[src/rtl/axis_uart_framer.sv]
// axis_uart_framer: adds tlast framing (delimiter, max length, idle timeout) to a received
// character stream; one character is held back so tlast lands on the true final beat.
module axis_uart_framer #(
    parameter int          WORD_SIZE    = 8,
    parameter logic [15:0] DELIM        = 16'h000A,
    parameter bit          USE_DELIM    = 1'b1,
    parameter int          MAX_LEN      = 256,
    parameter int          IDLE_TIMEOUT = 1000
) (
    input  logic                 aclk,
    input  logic                 aresetn,
    input  logic [WORD_SIZE-1:0] s_axis_tdata,
    input  logic                 s_axis_tuser,
    input  logic                 s_axis_tvalid,
    output logic                 s_axis_tready,
    output logic [WORD_SIZE-1:0] m_axis_tdata,
    output logic [1:0]           m_axis_tuser,
    output logic                 m_axis_tlast,
    output logic                 m_axis_tvalid,
    input  logic                 m_axis_tready,
    output logic                 frame_timeout
);
    localparam int BW = $clog2(MAX_LEN + 1);
    localparam int IW = (IDLE_TIMEOUT > 0) ? $clog2(IDLE_TIMEOUT + 1) : 1;

    logic                 hold_valid_q, hold_valid_d, hold_perr_q, hold_perr_d;
    logic                 hold_ferr_q, hold_ferr_d, hold_last_q, hold_last_d;
    logic [WORD_SIZE-1:0] hold_data_q, hold_data_d, out_data_q, out_data_d;
    logic                 out_valid_q, out_valid_d, out_last_q, out_last_d;
    logic [1:0]           out_user_q, out_user_d;
    logic [BW-1:0]        beat_cnt_q, beat_cnt_d;
    logic [IW-1:0]        idle_cnt_q, idle_cnt_d;
    logic                 err_acc_q, err_acc_d, timeout_q, timeout_d;
    logic                 out_free, in_hs, in_last, in_ferr, xfer, fire;

    always_comb begin
        out_free = !out_valid_q | m_axis_tready;
        in_hs    = s_axis_tvalid & (!hold_valid_q | out_free);
        in_last  = (USE_DELIM && s_axis_tdata == DELIM[WORD_SIZE-1:0]) || beat_cnt_q == BW'(MAX_LEN - 1);
        in_ferr  = err_acc_q | s_axis_tuser;
        // a non-last character only leaves once its successor is being accepted
        xfer     = out_free & hold_valid_q & (hold_last_q | in_hs);
        fire     = IDLE_TIMEOUT > 0 && hold_valid_q && !hold_last_q && !in_hs &&
                   idle_cnt_q == IW'(IDLE_TIMEOUT - 1);
        hold_valid_d = in_hs | (hold_valid_q & !xfer);
        hold_data_d  = in_hs ? s_axis_tdata : hold_data_q;
        hold_perr_d  = in_hs ? s_axis_tuser : hold_perr_q;
        hold_ferr_d  = in_hs ? in_ferr : hold_ferr_q;
        hold_last_d  = in_hs ? in_last : (hold_last_q | fire);
        beat_cnt_d   = (in_hs & !in_last) ? beat_cnt_q + 1'b1 : (in_hs | fire) ? '0 : beat_cnt_q;
        err_acc_d    = (in_hs & !in_last) ? in_ferr : (in_hs | fire) ? 1'b0 : err_acc_q;
        idle_cnt_d   = (in_hs | fire) ? '0 :
                       (IDLE_TIMEOUT > 0 && hold_valid_q && !hold_last_q) ? idle_cnt_q + 1'b1 : idle_cnt_q;
        out_valid_d  = xfer | (out_valid_q & !out_free);
        out_data_d   = xfer ? hold_data_q : out_data_q;
        out_user_d   = xfer ? {hold_last_q & hold_ferr_q, hold_perr_q} : out_user_q;
        out_last_d   = xfer ? hold_last_q : out_last_q;
        timeout_d    = fire;
    end

    always_ff @(posedge aclk) begin
        if (!aresetn) begin
            hold_valid_q <= 1'b0;
            hold_data_q  <= '0;
            hold_perr_q  <= 1'b0;
            hold_ferr_q  <= 1'b0;
            hold_last_q  <= 1'b0;
            beat_cnt_q   <= '0;
            err_acc_q    <= 1'b0;
            idle_cnt_q   <= '0;
            out_valid_q  <= 1'b0;
            out_data_q   <= '0;
            out_user_q   <= '0;
            out_last_q   <= 1'b0;
            timeout_q    <= 1'b0;
        end else begin
            hold_valid_q <= hold_valid_d;
            hold_data_q  <= hold_data_d;
            hold_perr_q  <= hold_perr_d;
            hold_ferr_q  <= hold_ferr_d;
            hold_last_q  <= hold_last_d;
            beat_cnt_q   <= beat_cnt_d;
            err_acc_q    <= err_acc_d;
            idle_cnt_q   <= idle_cnt_d;
            out_valid_q  <= out_valid_d;
            out_data_q   <= out_data_d;
            out_user_q   <= out_user_d;
            out_last_q   <= out_last_d;
            timeout_q    <= timeout_d;
        end
    end

    assign s_axis_tready = !hold_valid_q | out_free;
    assign m_axis_tdata  = out_data_q;
    assign m_axis_tuser  = out_user_q;
    assign m_axis_tlast  = out_last_q;
    assign m_axis_tvalid = out_valid_q;
    assign frame_timeout = timeout_q;
endmodule

[config.mk]
export PLATFORM = asap7
export DESIGN_NAME = axis_uart_framer
export DESIGN_NICKNAME = d
export VERILOG_FILES = /design/src/rtl/axis_uart_framer.sv
export SDC_FILE = /design/constraint.sdc
export NUM_CORES = 1
export LEC_CHECK = 0
export BUFFER_PORTS_ARGS = -buffer_cell BUFx4_ASAP7_75t_R
export CAP_MARGIN = 0
export CORE_MARGIN = 1.5
export CORE_UTILIZATION = 42
export CORNER = TC
export CTS_CLUSTER_DIAMETER = 10
export DETAILED_ROUTE_END_ITERATION = 7
export MAX_ROUTING_LAYER = M5
export PLACE_DENSITY = 0.7
export SKIP_CTS_REPAIR_TIMING = 1
export SLEW_MARGIN = 40
export SYNTH_ARGS = -nofsm -noshare
export SYNTH_HDL_FRONTEND = slang
export SYNTH_SLANG_ARGS = --single-unit
[constraint.sdc]
# times in ps, capacitances in fF
create_clock -name aclk -period 730 [get_ports aclk]
set_input_delay 73 -clock aclk [delete_from_list [all_inputs] [get_ports aclk]]
set_output_delay 73 -clock aclk [all_outputs]
set_load 2 [all_outputs]
# Yosys cells after proc, flatten, opt, wreduce, memory -nomap -nowiden

Cells that the tools add are included.

Flip-flop bits (word level): 45
Input bits: 13
Output and inout bits: 14
Logic and storage cells: 52

$add $sub $neg: 2
Equal/unequal tests: 3
Muxes and demuxes: 5
Bitwise logic cells: 16
Reduce and logical (&&, ||, !) cells: 13

Operators by type and width:

| cell                  | count |
|---|---|
| $mux 9                | 2 |
| $add 10x1->10 const B | 1 |
| $eq 10x10->1 const B  | 1 |
| $add 9x1->9 const B   | 1 |
| $eq 9x8->1 const B    | 1 |
| $eq 8x4->1 const B    | 1 |
| $or 1x1->1            | 8 |
| $and 1x1->1           | 7 |
| $logic_not 1->1       | 7 |
| $logic_and 1x1->1     | 3 |
| $mux 1                | 3 |
| $reduce_bool 2->1     | 1 |
| $reduce_or 2->1       | 1 |
| $logic_or 1x1->1      | 1 |
| $not 1->1             | 1 |

# Longest topological paths before layout

Gate-level depths: netlist (run 1).

Word-level depth: 10
Mapped depth: 8
Gate-level depth less buffers: 5

# Least setup slack after synthesis (run 1)

Ideal clock, no wire load.

Path type: flip-flop to flip-flop
Start: register hold_last_q
End: register idle_cnt_q[8]
Library setup time: 17.4 ps
Arrival: 272.1 ps
Data required time: 712.6 ps
Slack: 440.6 ps
Cell stages (with the launch flop): 6
Buffers on the path: 0
Period minus slack after synthesis: 289.4 ps
Cell sequence: DFFHQNx1 -> INVx1 -> OR5x1 -> OR5x1 -> XOR2x2 -> AND2x2

Longest elaborated chain between the ends: 6

RTL lines:

| element                         | RTL line | text |
|---|---|---|
| start: declaration              | 27       | `logic hold_ferr_q, hold_ferr_d, hold_last_q, hold_last_d;` |
| start signal: assignment        | 81       | `hold_last_q <= hold_last_d;` |
| $logic_not 1->1 (*)             | 43, 53   |  |
| $logic_and 1x1->1 (*)           | 43, 53   |  |
| $logic_and 1x1->1 (2 in series) | 43       | `fire = IDLE_TIMEOUT > 0 && hold_valid_q && !hold_last_q && !in_hs &&` |
| $or 1x1->1                      | 52       | `idle_cnt_d = (in_hs \| fire) ? '0 :` |
| $reduce_or 2->1 (no line)       | -        |  |
| end signal: assignment          | 84       | `idle_cnt_q <= idle_cnt_d;` |
| end: declaration                | 32       | `logic [IW-1:0] idle_cnt_q, idle_cnt_d;` |

Mark *: on every way between the ends. The rest lies on a longest branch, timed or not.
A chain may end at the register's enable or synchronous reset.

# Final worst setup path (run 1)

Ends and elaborated chain as after synthesis.

==> results.cfg, run 1 <==
[clock_network]
cts_tree = built
clkTransAtPathRegs_ps = 44
cts_root_buf = BUFx2
cts_inserted_buffers = 5
insertion_delay_ps = 58
h-tree-depth = 2
numClockSinks = 45
cts_buffer_depth = 2

[critical_path]
crit_path_end_kind = flip-flop
rr_startpoint = hold_last_q$_SDFF_PN0_
cp-start-kind = flip-flop
crit_type = reg2reg
reg2reg_depth = 5
worstPathMaxFanout = 6
r2r_slack_ps = 421
crit_required_ps = 782
rr_endpoint = idle_cnt_q[8]$_SDFFE_PP0P_
worst_ep_arrival_time_ps = 361

[cells_and_area]
syn2layout_area_growth_pct = 15.5
fin_nets = 258
n_fill_cell = 345
fin_area_um2 = 33.9
num_antenna_cells = 0
finalNonFillerCells = 306
drive_gt1_share_pct = 37.4

[global_routing]
grt_max_degree = 39
grt_use_m3_pct = 8.39
grt_pass1_wl_um = 770
m4_usage_pct = 1.46
track_usage_pct = 5.97
overflow = 0
grt.busiest_layer = M2
grt_util_m2_pct = 10.3
grt_pass1_vias = 1803

[timing]
relSlewSlack_pct = 72.2
final_max_slew_viol_count = 0
tns_ps = 0
max_slew.worst_pin.slew_ps = 88.9
skew_ps = 7.05
rsz0062_at_grt = false
setup_viol = 0
finalCriticalPeriod_ps = 309
hold_ws_ps = 48.0
finalWorstSetupSlack_ps = 421
post-route-period-util_pct = 42.3
final_hold_viol_count = 0
fmax_mhz = 3240

[synthesis]
yosysTopAreaCell = DFFHQNx1
synth.cell_area_um2 = 29.4
synth_xor_area_share_pct = 2.19
synth_nets = 235
synth_comb_area_leader = simple AND/OR/NAND/NOR gates
synth_compound_area_share_pct = 18.4
yosysTopAreaCellShare_pct = 44.7
synth.area.top_cells = DFFHQNx1, OA211x2, NAND2x1, INVx1, AND3x1
syn_inst = 222
ys_seq_area_share_pct = 44.7
async_reset_ff_share_pct = 0
synthAdderAreaFrac_pct = 0
yosysWarningCount = 1
ys_ff_latch = 45
synth_common_cells = DFFHQNx1, INVx1, OA211x2
yosysUniqueCellTypes = 27
synth_most_common_cell = DFFHQNx1
syn_avg_cell_area_um2 = 0.132
post_synth_and_or_nand_nor_area_fraction_pct = 26.2
synth_flop_cell = DFFHQNx1

[hold_path]
hold_path_end = m_axis_tvalid$_SDFF_PN0_
whs_path_depth = 3
min_from = m_axis_tready
hold_class = in2reg

[floorplanning]
die_h_um = 11.4
ios = 27
start_util_pct = 43.6
dieArea_um2 = 129
core_um2 = 67.4
placementRows = 30
die_x_um = 11.4

[placed_design]
dp_hpwl_um = 342
dp_slack_ps = 345
port_buffers = 26
globalplace.congestion = 0.534
dp.cells = 296
placed_area_um2 = 32.7

[flow_run]
maxCapViolations = 0

[run_status]
outcome = complete, no violations

[power]
p_per_area_nw_per_um2 = 4270
ir_drop_uv = 1110
leakage_nw = 30.2

[drt]
drc = 0
first_iter_violations = 53
dr.pass1.iters = 3
vias_per_cell = 6.16
wl_per_cell_um = 1.54
wirelength_um = 472
vias = 1884
ant_nets = 0
[state kept, by name, indices dropped and copies added (netlist names)]
| register | count |
|---|---|
| err_acc_q | 1 |
| idle_cnt_q | 10 |
| hold_perr_q | 1 |
| m_axis_tlast | 1 |
| beat_cnt_q | 9 |
| hold_valid_q | 1 |
| m_axis_tuser | 2 |
| hold_data_q | 8 |
| m_axis_tdata | 8 |
| m_axis_tvalid | 1 |
| hold_ferr_q | 1 |
| hold_last_q | 1 |
| frame_timeout | 1 |
[through the flow]
stage / util (%) / power [W]
final: 50.3 / 0.000145
after global routing: 50.3 / 0.000149
after CTS: 50.0 / 0.000145
after detailed placement: 48.5 / 0.0000999
after global placement: 48.5 / 0.0000998
after floorplan: - / 0.0000954
[report_power, final]
part | leakage, nW | switching, W | internal [W]
registers | 10.0 | 0.00000256 | 0.0000763
clock network | 1.27 | 0.0000245 | 0.0000236
logic | 18.9 | 0.00000849 | 0.00000946
[final cells by class]
| class | instances | area, um2 | share of cell area, % |
|---|---|---|---|
| Timing Repair Buffer | 28 | 2.92 | 8.60 |
| Clock buffer | 7 | 0.919 | 2.71 |
| Inverter | 32 | 1.40 | 4.13 |
| Sequential cell | 45 | 13.1 | 38.7 |
| Multi-Input combinational cell | 133 | 13.7 | 40.5 |
| Clock inverter | 1 | 0.0729 | 0.215 |
| Tap cell | 60 | 1.75 | 5.16 |
[placed cells by master (no fill, tap or decap), drive strengths merged, types with 5 or more instances in the layout]
cell	count
AND2	7
AND3	14
BUF	35
DFFHQN	45
INV	33
NAND2	23
OA21	9
OA211	25
OR3	12
OR4	8
OR5	5
[worst max path at each step]
stage	depth (start not counted)	start	slack [ps]	endpoint
final	5	hold_last_q$_SDFF_PN0_	421	idle_cnt_q[8]$_SDFFE_PP0P_
after CTS	5	hold_valid_q$_SDFF_PN0_	353	idle_cnt_q[7]$_SDFFE_PP0P_
after floorplan	5	hold_last_q$_SDFF_PN0_	441	idle_cnt_q[8]$_SDFFE_PP0P_
after global routing	5	hold_last_q$_SDFF_PN0_	410	idle_cnt_q[8]$_SDFFE_PP0P_
after detailed placement	6	m_axis_tready	345	idle_cnt_q[9]$_SDFFE_PP0P_
after global placement	6	m_axis_tready	349	idle_cnt_q[3]$_SDFFE_PP0P_
[logic make-up after synthesis]
kind of cell | after synthesis
and+or+nand+nor | 82
AOI/OAI and AO/OA | 47
DFF | 45
buffers and inverters | 44
xor gates and xnor gates | 4
[metal layers]
layer	part of all wire, %	wire length [um]	up-vias
M7	0	0	-
M3	45	213	64
M4	6.4	30	18
M5	4.9	23	0
M1	-	-	814
M6	0	0	0
M2	43	204	988
[critical path: stages (launching register included)]
cell      delay [ps]
DFFHQNx1          80
INVx1             34
OR5x1             64
OR5x1             67
XOR2x2            41
AND2x2            19
Power figures use the tool's default switching activity.
==> inputs of run 2 (changes only) <==
clock period = 300 ps   (was 730 ps; I/O delays follow)
==> run 2 against run 1 <==
Clock-buffer cell count increased by 1. Critical path depth unchanged. Critical path type unchanged. Combinational power increased by 150%. Utilization increased by 0.17 points. Global-route usage increased by 0.30 points. Clock power increased by 110%. Setup slack got worse by 410 ps. Largest power group unchanged. Flip-flop and latch count unchanged.
==> results.cfg, run 2 (synthesized netlist as in run 1, its figures left out) <==
[power]
p_sw_w = 0.0000818
switching_share_pct = 24.1
clkPwrFrac_pct = 30.4
p_per_area_nw_per_um2 = 9950
total_power_w = 0.000339
leakage_nw = 30.6
intPower_w = 0.000257
p_seq_share_pct = 56.5
p_comb_share_pct = 13.1
ir_drop_uv = 2050

[cells_and_area]
num_antenna_cells = 0
largest_register_ffs = 10
n_fill_cell = 354
utilization_pct = 50.5
fin_nets = 262
final_common_cell = DFFHQNx1
syn2layout_area_growth_pct = 15.9
top_register = idle_cnt_q
reg_top3 = idle_cnt_q (10), beat_cnt_q (9)
mostFrequentLayoutCells = DFFHQNx1, INVx1, BUFx4, OA211x2, NAND2x1
drive_gt1_share_pct = 38.4

[timing]
final_max_slew_viol_count = 0
skew_ps = 6.11
rsz0062_at_grt = false
setup_viol = 0
finalCriticalPeriod_ps = 286
post-route-period-util_pct = 95.5
hold_ws_ps = 6.44
relSlewSlack_pct = 72.4
final_hold_viol_count = 0
max_slew.worst_pin.slew_ps = 88.2
tns_ps = 0
fmax_mhz = 3490

[global_routing]
grt_max_degree = 39
overflow = 0
grt_pass1_vias = 1785
track_usage_pct = 6.27
grt_pass1_wl_um = 803

[clock_network]
numClockSinks = 45
cts_tree = built
cts_buffer_depth = 2
insertion_delay_ps = 56
h-tree-depth = 2
cts_inserted_buffers = 5
cts_root_buf = BUFx2
clkTransAtPathRegs_ps = 40

[drt]
wl_m3_um = 218
first_iter_violations = 70
wirelength_m2_um = 202
ant_nets = 0
vias_per_cell = 6.30
dr.pass1.iters = 3
drc = 0
wirelength_um = 479
vias = 1953
dr_wl_m4_um = 35
wl_per_cell_um = 1.55

[hold_path]
min_from = m_axis_tready
whs_path_depth = 3
hold_class = in2reg
hold_path_end = m_axis_tvalid$_SDFF_PN0_

[critical_path]
crit_chain = OR2x2 > OR5x1 > OR5x1 > XOR2x2 > AND2x2
path_common_cell = OR5x1
crit_type = reg2reg
rr_endpoint = idle_cnt_q[8]$_SDFFE_PP0P_
worstPathMaxFanout = 4
crit_path_end_kind = flip-flop
cp_slowest_stage_delay_ps = 68
critPathSlowestCell = DFFHQNx1
rr_startpoint = idle_cnt_q[0]$_SDFFE_PP0P_
crit_family = simple AND/OR/NAND/NOR gates
cp-start-kind = flip-flop
worst_ep_arrival_time_ps = 331
crit_required_ps = 344
r2r_slack_ps = 14
cp.buffers_inverters = 0
reg2reg_depth = 5

[placed_design]
globalplace.congestion = 0.530
dp_hpwl_um = 351
port_buffers = 26

[floorplanning]
dieArea_um2 = 129
ios = 27
start_util_pct = 43.6
placementRows = 30
die_h_um = 11.4
die_x_um = 11.4
core_um2 = 67.4

[run_status]
outcome = complete, no violations

[flow_run]
maxCapViolations = 0
run 2: per-layer routing:
layer	global-route usage (%)	part of all wire, %	up-vias
M1	-	-	822
M2	10.9	42	1034
M3	8.73	46	74
M4	1.71	7.3	23
M5	2.36	5.0	0
M6	-	0	0
M7	-	0	-
run 2: layout make-up:
| class | count | area [um2] | area share, % |
|---|---|---|---|
| Inverter | 32 | 1.40 | 4.11 |
| Clock buffer | 8 | 0.846 | 2.49 |
| Multi-Input combinational cell | 133 | 13.7 | 40.4 |
| Timing Repair Buffer | 32 | 3.18 | 9.34 |
| Sequential cell | 45 | 13.1 | 38.6 |
| Tap cell | 60 | 1.75 | 5.14 |
run 2: worst max-delay path by stage:
stage | from | endpoint | slack (ps) | cells after the start
2_1_floorplan | hold_last_q$_SDFF_PN0_ | idle_cnt_q[8]$_SDFFE_PP0P_ | 11 | 5
3_3_place_gp | idle_cnt_q[0]$_SDFFE_PP0P_ | idle_cnt_q[8]$_SDFFE_PP0P_ | 23 | 5
3_5_place_dp | idle_cnt_q[0]$_SDFFE_PP0P_ | idle_cnt_q[8]$_SDFFE_PP0P_ | 20 | 5
4_1_cts | idle_cnt_q[0]$_SDFFE_PP0P_ | idle_cnt_q[8]$_SDFFE_PP0P_ | 14 | 5
5_1_grt | idle_cnt_q[0]$_SDFFE_PP0P_ | idle_cnt_q[8]$_SDFFE_PP0P_ | 8 | 5
6_report | idle_cnt_q[0]$_SDFFE_PP0P_ | idle_cnt_q[8]$_SDFFE_PP0P_ | 14 | 5
run 2: through the flow:
step	worst slack [ps]	instances	area [um2]
6_report	13.6	310	34.0
3_3_place_gp	23.4	302	33.2
2_1_floorplan	10.6	222	29.3
5_1_grt	7.72	310	34.0
3_5_place_dp	20.5	302	33.2
4_1_cts	13.7	310	34.0
run 2: power by group through the flow:
| stage | Sequential [W] | Clock, W | Combinational [W] |
|---|---|---|---|
| floorplan | 0.000199 | 0 | 0.0000333 |
| global placement | 0.000199 | 0 | 0.0000445 |
| detailed placement | 0.000199 | 0 | 0.0000446 |
| CTS | 0.000191 | 0.000105 | 0.0000447 |
| global route | 0.000192 | 0.000110 | 0.0000468 |
| finish | 0.000191 | 0.000103 | 0.0000444 |
run 2: worst reg2reg max path, stage delays in order, from the launching register on:
cell and delay, ps:
DFFHQNx1 68, OR2x2 32, OR5x1 52, OR5x1 63
XOR2x2 41, AND2x2 19
